<file path="src/rtl/leaky_integrate_fire_neuron.sv">
// Leaky integrate-and-fire neuron: 8-bit signed membrane potential with shift-based leak,
// saturating integration, threshold firing and an enabled-step refractory down-counter.
module leaky_integrate_fire_neuron (
  input  logic              clk,
  input  logic              reset,
  input  logic              enable,
  input  logic signed [7:0] input_current,
  input  logic        [7:0] threshold,
  input  logic        [2:0] decay_shift,
  input  logic        [7:0] refractory_period,
  output logic              spike_out,
  output logic signed [7:0] membrane_potential,
  output logic              refractory
);

  // state         | meaning
  // ST_INTEGRATE  | accumulate leaked potential plus input current, fire at threshold
  // ST_REFRACTORY | ignore input for ref_cnt enabled steps, V held at 0
  typedef enum logic {ST_INTEGRATE, ST_REFRACTORY} state_t;

  state_t             r_state;
  logic        [7:0]  r_ref_cnt;
  logic signed [7:0]  r_v;
  logic               r_spike;

  logic signed [7:0]  w_leak;
  logic signed [9:0]  w_sum;
  logic signed [7:0]  w_v_next;
  logic signed [9:0]  w_v_next_ext;
  logic signed [9:0]  w_thr_ext;
  logic               w_fire;

  // A shift of 0 must mean no leak, not a leak equal to V.
  assign w_leak = (decay_shift == 3'd0) ? 8'sd0 : (r_v >>> decay_shift);

  assign w_sum = {{2{r_v[7]}}, r_v} - {{2{w_leak[7]}}, w_leak}
               + {{2{input_current[7]}}, input_current};

  always_comb begin
    w_v_next = w_sum[7:0];
    if (!w_sum[9] && (w_sum[8:7] != 2'b00))
      w_v_next = 8'sd127;
    else if (w_sum[9] && (w_sum[8:7] != 2'b11))
      w_v_next = -8'sd128;
  end

  assign w_v_next_ext = {{2{w_v_next[7]}}, w_v_next};
  assign w_thr_ext    = {2'b00, threshold};
  assign w_fire       = (w_v_next_ext >= w_thr_ext);

  always_ff @(posedge clk) begin
    if (reset) begin
      r_state   <= ST_INTEGRATE;
      r_ref_cnt <= 8'd0;
      r_v       <= 8'sd0;
      r_spike   <= 1'b0;
    end else begin
      r_spike <= 1'b0;
      if (enable) begin
        case (r_state)
          ST_INTEGRATE: begin
            if (w_fire) begin
              r_spike <= 1'b1;
              r_v     <= 8'sd0;
              if (refractory_period != 8'd0) begin
                r_state   <= ST_REFRACTORY;
                r_ref_cnt <= refractory_period;
              end
            end else begin
              r_v <= w_v_next;
            end
          end
          ST_REFRACTORY: begin
            r_v       <= 8'sd0;
            r_ref_cnt <= r_ref_cnt - 8'd1;
            if (r_ref_cnt <= 8'd1)
              r_state <= ST_INTEGRATE;
          end
          default: r_state <= ST_INTEGRATE;
        endcase
      end
    end
  end

  assign spike_out          = r_spike;
  assign membrane_potential = r_v;
  assign refractory         = (r_state == ST_REFRACTORY);

endmodule
</file>
<file path="config.mk">
export PLATFORM = ihp-sg13g2
export DESIGN_NAME = leaky_integrate_fire_neuron
export DESIGN_NICKNAME = d
export VERILOG_FILES = /design/src/rtl/leaky_integrate_fire_neuron.sv
export SDC_FILE = /design/constraint.sdc
export NUM_CORES = 1
export LEC_CHECK = 0
export ABC_CLOCK_PERIOD_IN_PS = 2370
export BUFFER_PORTS_ARGS = -buffer_cell sg13g2_buf_2
export CORE_MARGIN = 20
export CORE_UTILIZATION = 40
export CTS_BUF_LIST = sg13g2_buf_4
export CTS_CLUSTER_DIAMETER = 80
export DETAILED_ROUTE_END_ITERATION = 10
export HOLD_SLACK_MARGIN = 0.06
export PLACE_DENSITY_LB_ADDON = 0.12
export SETUP_SLACK_MARGIN = 0.15
export SYNTH_ARGS = -nofsm -noshare
export SYNTH_HDL_FRONTEND = slang
export SYNTH_SLANG_ARGS = --single-unit
</file>
<file path="constraint.sdc">
create_clock -name clk -period 2.37 [get_ports clk]
set_input_delay 0.237 -clock clk [delete_from_list [all_inputs] [get_ports clk]]
set_output_delay 0.237 -clock clk [all_outputs]
set_load 0.005 [all_outputs]
</file>
# == Word level (Yosys, flattened, before mapping) ==
# Cells that the tools add are included.
# totals
reg_bits,18
latch_bits,0
mem_bits_rw,0
mem_bits_ro,0
input_bits,30
elab_cells,36
n_memories,0
# classes
n_addsub,3
mul,0
div,0
order_cmp,2
n_eq_ne,3
n_shift,1
mux,13
bitwise,2
n_reduce_logical,8
# op_table
cell,count
2-to-1 mux 8 bit,6
one-hot mux 8 bit (2 select lines),2
adder 9 x 8 -> 10 bit,1
greater-or-equal comparator 8 x 9 -> 1 bit,1
subtractor 8 x 8 -> 9 bit,1
"less-or-equal comparator 8 x 1 -> 1 bit, second input constant",1
nonzero test 8 bit,1
>>> shifter 8 x 3 -> 8 bit,1
"subtractor 8 x 1 -> 8 bit, second input constant",1
"inequality test 2 bit, second input constant",3
2-to-1 mux 1 bit,4
logical NOT 3 bit,1
AND reduction 3 bit,1
OR reduction 3 bit,1
logical AND 1 bit,2
NOT 1 bit,2
one-hot mux 1 bit (2 select lines),1
nonzero test 2 bit,1
logical NOT 1 bit,1

# == Logic depth before layout (Yosys ltp) ==
# Gate-level depths: netlist of the first run.
# logic_depth
ltp_word,11
mapped_depth,19
ltp_nobuf,13

# == Worst setup path after synthesis of the first run ==
# OpenSTA, ideal clock, no wires.
# synth_path
path_kind,input to register
start,in decay_shift[0]
end,"reg r_v[5], in the netlist membrane_potential[5]"
setup_ns,0.126
arrival_time_ns,2.369
required_ns,2.244
slack_ns,-0.125
cell_stages,19
n_path_buf,6
cell_sequence,buf_16 mux2_1 mux4_1 buf_8 a21o_1 buf_2 a21o_2 a22oi_1 buf_4 nor4_1 or3_1 or3_1 buf_8 o21ai_1 o21ai_1 o21ai_1 buf_8 nand4_1 a21oi_1
# synth_via
elab_chain_cells,11
# synth_rtl
item,line_no,source
start: declaration,9,"input logic [2:0] decay_shift,"
>>> shifter 8 x 3 -> 8 bit or logical NOT 3 bit (tied branches),34,assign w_leak = (decay_shift == 3'd0) ? 8'sd0 : (r_v >>> decay_shift);
2-to-1 mux 8 bit *,34,
subtractor 8 x 8 -> 9 bit *,36,"assign w_sum = {{2{r_v[7]}}, r_v} - {{2{w_leak[7]}}, w_leak}"
adder 9 x 8 -> 10 bit *,37,"+ {{2{input_current[7]}}, input_current};"
inequality test 2 bit,43,else if (w_sum[9] && (w_sum[8:7] != 2'b11))
logical AND 1 bit,43,
2-to-1 mux 8 bit,43,
2-to-1 mux 8 bit *,41,if (!w_sum[9] && (w_sum[8:7] != 2'b00))
greater-or-equal comparator 8 x 9 -> 1 bit,49,assign w_fire = (w_v_next_ext >= w_thr_ext);
2-to-1 mux 8 bit *,62,if (w_fire) begin
one-hot mux 8 bit (2 select lines) *,60,case (r_state)
end signal: assignment,70,r_v <= w_v_next;
end: declaration,23,logic signed [7:0] r_v;
# Every way passes the cells marked *; elsewhere a longest branch is shown, timed or not.
# A chain may end at the register's enable or synchronous reset.

# == Worst setup path after layout of the first run ==
# layout_path
start,"reg r_v[5], in the netlist membrane_potential[5]"
end,reg r_ref_cnt[0]
# layout_via
elab_chain_cells,11
# layout_rtl
item,line_no,source
>>> shifter 8 x 3 -> 8 bit,34,
2-to-1 mux 8 bit,34,
subtractor 8 x 8 -> 9 bit *,36,
adder 9 x 8 -> 10 bit *,37,
inequality test 2 bit,43,
logical AND 1 bit,43,
2-to-1 mux 8 bit,43,
2-to-1 mux 8 bit *,41,
greater-or-equal comparator 8 x 9 -> 1 bit *,49,
inequality test 2 bit (no line) *,-,
AND reduction 3 bit (no line) *,-,
end signal: assignment,67,r_ref_cnt <= refractory_period;
end signal: assignment,75,r_ref_cnt <= r_ref_cnt - 8'd1;
end: declaration,22,logic [7:0] r_ref_cnt;
# Marked as above.

==> out/results.txt, run 1 <==
ANT nets after route: 0
Max frequency: 0.389 GHz
TritonCTS clock tree: built
DR pass1 iterations: 4
Worst hold margin: 261 ps
Crit path launch: membrane_potential[5]
Boundary Pins: 40
Worst-skew pair later-pin latency: 190 ps
Worst path cell trace: mux2_1 > mux4_1 > buf_2 > nand3_1 > a21o_1 > xnor2_1 > mux2_1 > nand4_1 > o21ai_1 > a221oi_1 > a221oi_1 > o21ai_1 > buf_8 > a21o_1 > a21o_1
Clk root buf: buf_4
Total gr overflow: 0
Post-Route WL: 13.2 mm
Synth Cell Area: 5350 µm²
Netlist cell types: 39
Nets@finish: 676
1st-iter DRT viols: 139
Seq/Total Area, Yosys: 16.5%
Tap Cells: 0
Vias/cell: 5.63
Hold Path Origin: refractory_period[3]
Syn. warnings: 1
Maximum vdd ir drop: 0.00687 V
Final-layout fill cell count: 815
Fin area: 6950 µm²
Syn Area/Cell: 12.0 µm²
Total power draw: 3180 µW
Final hold viol count: 0
Synth Register Bits: 18
Unrepaired setup endpoints after global routing: yes
Minimum clock period: 2570 ps
P_leak: 0.377 µW
Num CTS Buffers: 5
# Max-Cap Violations: 0
GP Congestion: 0.501
WL/cell: 20.4 µm
Die ar.: 24200 µm²
Cells after Synth: 445
Metal4 Routed Length: 303 µm
Row count: 29
GRT Overall Usage: 7.32%
CP arrival: 2650 ps
Worst path slowest cell: mux4_1
Worst Path Buf+Inv: 2
Worst Max-Slew Pin Slew: 264 ps
Die width: 156 µm
Initial Util: 42.4%
Vias post-DR: 3639
CP startpoint kind: flip-flop
Worst R2R Start: membrane_potential[5]
CTS max path bufs: 2
Pwr Density: 457 nW/µm²
CTS sink count: 18
# diodes: 0
CP Capture Type: flip-flop
Max-fanout violation count: 0
DRC Markers: 0
Setup WS post-layout: -204 ps
CP delay by family, top: compound AO/OA/AOI/OAI gates
Status: finished with violations
First-pass GRT wire length: 21.2 mm
Placed Area: 6500 µm²
Area Growth Syn to Fin: 29.9%
CP most frequent cell: a21o_1
Metal3 wire length: 6.29 mm
I/O Buffers: 39
Slowest stage delay, CP: 240 ps
CP required: 2450 ps
Setup CP Type: reg -> reg
Place WS: -440 ps
Die H: 156 µm
Placeable Area: 12600 µm²
CP Max Fanout: 8
Failing checks: negative setup slack
Final period util: 109%
Synth Flop Type: dfrbpq_1
HP Class: in -> reg
Initial antenna violation count: 0
DPL Wire Length: 11.1 mm
Vias in the first global route: 3666
Post-CTS Hold Fix Bufs: 0
Multi-input combinational cell area: 3860 µm²
Pins Over Slew Limit: 0
Metal2 wire length: 6.60 mm
Largest net degree at the start of global routing: 9
Clock-pin transition on the worst setup and hold timing paths: 40 ps
Endpoints failing setup: 17
Sequential Area: 893 µm²
Slew headroom: 89.5%
H-Tree Depth: 2
Setup TNS: -2800 ps
Clk_skew: 6.98 ps
Fraction of layout instances using a drive strength above 1: 17.0%
[worst register-to-register path: stages, from the launching register on]
cell and delay [ps]:
dfrbpq_2 230, mux2_1 120, mux4_1 240, buf_2 120
nand3_1 120, a21o_1 180, xnor2_1 150, mux2_1 160
nand4_1 220, o21ai_1 160, a221oi_1 100, a221oi_1 170
o21ai_1 150, buf_8 120, a21o_1 110, a21o_1 110
[flip-flops by register name, indices dropped and copies added (netlist names)]
signal / flops
spike_out: 1
membrane_potential: 8
r_ref_cnt: 8
refractory: 1
[kinds of logic after synthesis]
| family | share of synthesized area, % |
|---|---|
| flip-flops | 16.5 |
| buffers and inverters | 12.4 |
| other | 0.136 |
| AO/OA/AOI/OAI | 25.2 |
| XOR/XNOR | 7.59 |
| multiplexers | 5.80 |
| AND/OR/NAND/NOR | 32.4 |
[metal layers]
layer / track usage, % / vias up / part of all wire, %
Metal5: 0 / - / 0
Metal2: 16.9 / 1607 / 50
Metal4: 0 / 2 / 2.3
Metal1: - / 1971 / -
Metal3: 12.8 / 59 / 48
[layout make-up]
class | instances | area share, %
Tie cell | 18 | 1.88
Inverter | 24 | 1.88
Multi-Input combinational cell | 364 | 55.6
Timing Repair Buffer | 215 | 26.6
Clock inverter | 2 | 0.157
Clock buffer | 5 | 1.04
Sequential cell | 18 | 12.8
[where the power goes]
| part | switching (µW) | internal, µW |
|---|---|---|
| clock | 76.3 | 80.1 |
| combinational | 1260 | 1140 |
| sequential | 60.0 | 561 |
| total | 1400 | 1780 |
[cells in the mapped netlist (2+ instances only)]
cell	number	area share, %
o21ai_1	51	8.6
nor2_1	45	6.1
nand2_1	36	4.9
a21oi_1	26	4.4
inv_1	24	2.4
nand3_1	24	4.1
xnor2_1	21	5.7
a21o_1	18	4.3
a221oi_1	18	4.9
dfrbpq_1	18	16
mux2_1	15	5.1
and2_1	14	2.4
buf_1	14	1.9
nor3_1	14	2.4
or2_1	12	2.0
a22oi_1	11	2.2
buf_2	8	1.4
nand4_1	8	1.6
nor4_1	8	1.6
buf_4	7	1.9
buf_8	7	3.1
or3_1	7	1.7
xor2_1	7	1.9
nand2b_1	5	0.85
nand3b_1	4	0.95
nor2b_1	4	0.68
a21oi_2	2	0.54
and3_1	2	0.47
buf_16	2	1.7
nand2_2	2	0.41
nor3_2	2	0.61
or4_1	2	0.54
[worst paths after layout]
kind                  end  slack (ps)  cells past startpoint
min reg2reg  r_ref_cnt[7]         320                      2
max          r_ref_cnt[0]        -200                     15
max reg2reg  r_ref_cnt[0]        -200                     15
min          r_ref_cnt[3]         260                      3
[repair_timing]
item | CTS | global route
gates resized for setup | 15 | 22
setup buffers | 16 | 12
pin swaps | 21 | 29
gates cloned | 0 | 0
setup endpoints to repair | 17 | 18
[layout by cell type (no fill, tap or decap), drive strengths merged, types with 9 or more instances in the layout]
master,count
buf,220
o21ai,51
nor2,46
nand2,38
a21oi,28
inv,26
nand3,24
xnor2,21
a21o,19
a221oi,18
tiehi,18
dfrbpq,18
nor3,16
mux2,15
and2,14
or2,12
a22oi,11
nor4,9
[metrics by stage]
step	util (%)	cells
detailed placement	51.5	611
global route	55.0	646
floorplan	-	462
CTS	53.5	634
global placement	51.5	611
finish	55.0	646
Note: power is estimated with default switching activity, not from simulation.
==> run 2: changes to the inputs <==
- ABC_CLOCK_PERIOD_IN_PS: 2370 -> 2770
- clock period: 2.37 -> 2.77 ns (I/O delays scaled with it)
==> run 2 against run 1 <==
  * The flow now finishes without violations
  * Clock skew fell by 4.6 ps
  * Design area down 8.8%
  * Non-clock buffer count shrank 69
  * Routed wire length fell by 2.1%
  * Clock power decreased by 15%
  * Global-route usage shrank 0.25 points
  * Final cell count fell by 11%
  * Register-to-register slack improved by 290 ps
  * Critical path depth increased by 3
  * Sequential share of layout area grew 1.3 points
  * Flip-flop and latch count unchanged
  * Critical endpoint is now membrane_potential[0]
  * Combinational power decreased by 23%
==> out/results.txt, run 2 (same netlist as run 1, synthesis figures left out) <==
Clk root buf: buf_4
CP Capture Type: flip-flop
CP Max Fanout: 8
I/O Buffers: 39
CTS max path bufs: 2
Commonest cells after routing, fill and taps aside: buf_1, buf_2, o21ai_1
P_leak: 0.412 µW
TritonCTS clock tree: built
Fin area: 6340 µm²
DR pass1 iterations: 4
Reg2reg setup slack: 90 ps
Maximum vdd ir drop: 0.00404 V
Pins Over Slew Limit: 0
Total gr overflow: 0
Initial antenna violation count: 0
Die width: 156 µm
Largest net degree at the start of global routing: 9
DPL Wire Length: 10.4 mm
CP required: 2830 ps
DRC Markers: 0
Pwr Density: 397 nW/µm²
First-pass GRT wire length: 20.1 mm
Die H: 156 µm
Worst hold margin: 232 ps
GP Congestion: 0.501
Placed Area: 5770 µm²
Status: complete, no violations
# diodes: 0
Total power draw: 2510 µW
Vias/cell: 6.06
Die ar.: 24200 µm²
Row count: 29
Fraction of layout instances using a drive strength above 1: 16.1%
Slew headroom: 88.9%
Final period util: 97.6%
Initial Util: 42.4%
Cell Count, Final, Fillers Out: 577
CP arrival: 2760 ps
Unrepaired setup endpoints after global routing: yes
ANT nets after route: 0
Tap Cells: 0
Leading cell type in the layout, fill and taps excluded: buf_1
Max-fanout violation count: 0
Dpl cells: 521
Layout Utilization: 50.2%
Endpoints failing setup: 0
HP Class: in -> reg
Minimum clock period: 2700 ps
Clock-pin transition on the worst setup and hold timing paths: 40 ps
Vias post-DR: 3499
Clk_skew: 2.35 ps
Post-CTS Hold Fix Bufs: 0
Nets@finish: 607
Num CTS Buffers: 5
Final hold viol count: 0
H-Tree Depth: 2
Post-Route WL: 12.9 mm
Area Growth Syn to Fin: 18.4%
WL/cell: 22.4 µm
Vias in the first global route: 3416
GRT Overall Usage: 7.08%
Worst Max-Slew Pin Slew: 280 ps
Placeable Area: 12600 µm²
Setup CP Type: in -> reg
# Max-Cap Violations: 0
CTS sink count: 18
Worst-skew pair later-pin latency: 190 ps
1st-iter DRT viols: 202
Boundary Pins: 40
Max frequency: 0.370 GHz
CP startpoint kind: input pin
-- run 2: changes by cell type in the layout (fill, tap and decap cells not counted), sizes merged --
cell / change
buf: -69
-- run 2: metrics by stage --
step	TNS, ps	setup slack, ps
final	0	65.3
after global routing	0	4.14
after CTS	0	149
after detailed placement	-1080	-124
after global placement	-432	-60.8
after floorplan	0	235
-- run 2: metal layers --
metal | vias to the layer above | track usage, % | routed length [µm]
Metal1 | 1833 | - | -
Metal3 | 97 | 11.8 | 5830
Metal2 | 1569 | 17.0 | 6670
Metal5 | - | 0 | 0
Metal4 | 0 | 0 | 418
-- run 2: cell type report --
class | count | area, µm²
flip-flops and latches | 18 | 894
fillers | 818 | 6290
multi-input cells | 364 | 3840
repair buffers | 146 | 1260
tie cells | 18 | 131
inverters | 24 | 132
clock buffers | 5 | 72.6
clock inverters | 2 | 10.9
-- run 2: path summary, 6_finish.rpt --
path / start / end / cells after the start
min reg2reg: r_ref_cnt[7] / r_ref_cnt[7] / 2
max: decay_shift[1] / membrane_potential[0] / 18
max reg2reg: membrane_potential[4] / membrane_potential[0] / 15
min: reset / membrane_potential[3] / 2
-- run 2: repair_timing --
| action | CTS | global route |
|---|---|---|
| setup endpoints to repair | 16 | 17 |
| pin swaps | 13 | 37 |
| resized for setup | 8 | 20 |
| setup buffers | 14 | 35 |
-- run 2: power by group --
part / switching (µW) / internal (µW)
clock network: 65.5 / 68.6
registers: 56.1 / 481
logic: 1030 / 813
total: 1150 / 1360
-- run 2: critical path: stages --
cell and delay (ps):
buf_4 80, buf_2 90, or3_1 210, buf_1 140
nand3_1 70, mux2_1 110, and3_2 150, a22oi_1 110
buf_1 110, nor3_2 130, o21ai_1 160, or3_1 230
a221oi_1 170, a221oi_1 110, o21ai_1 200, buf_8 130
nand4_1 160, o21ai_1 120
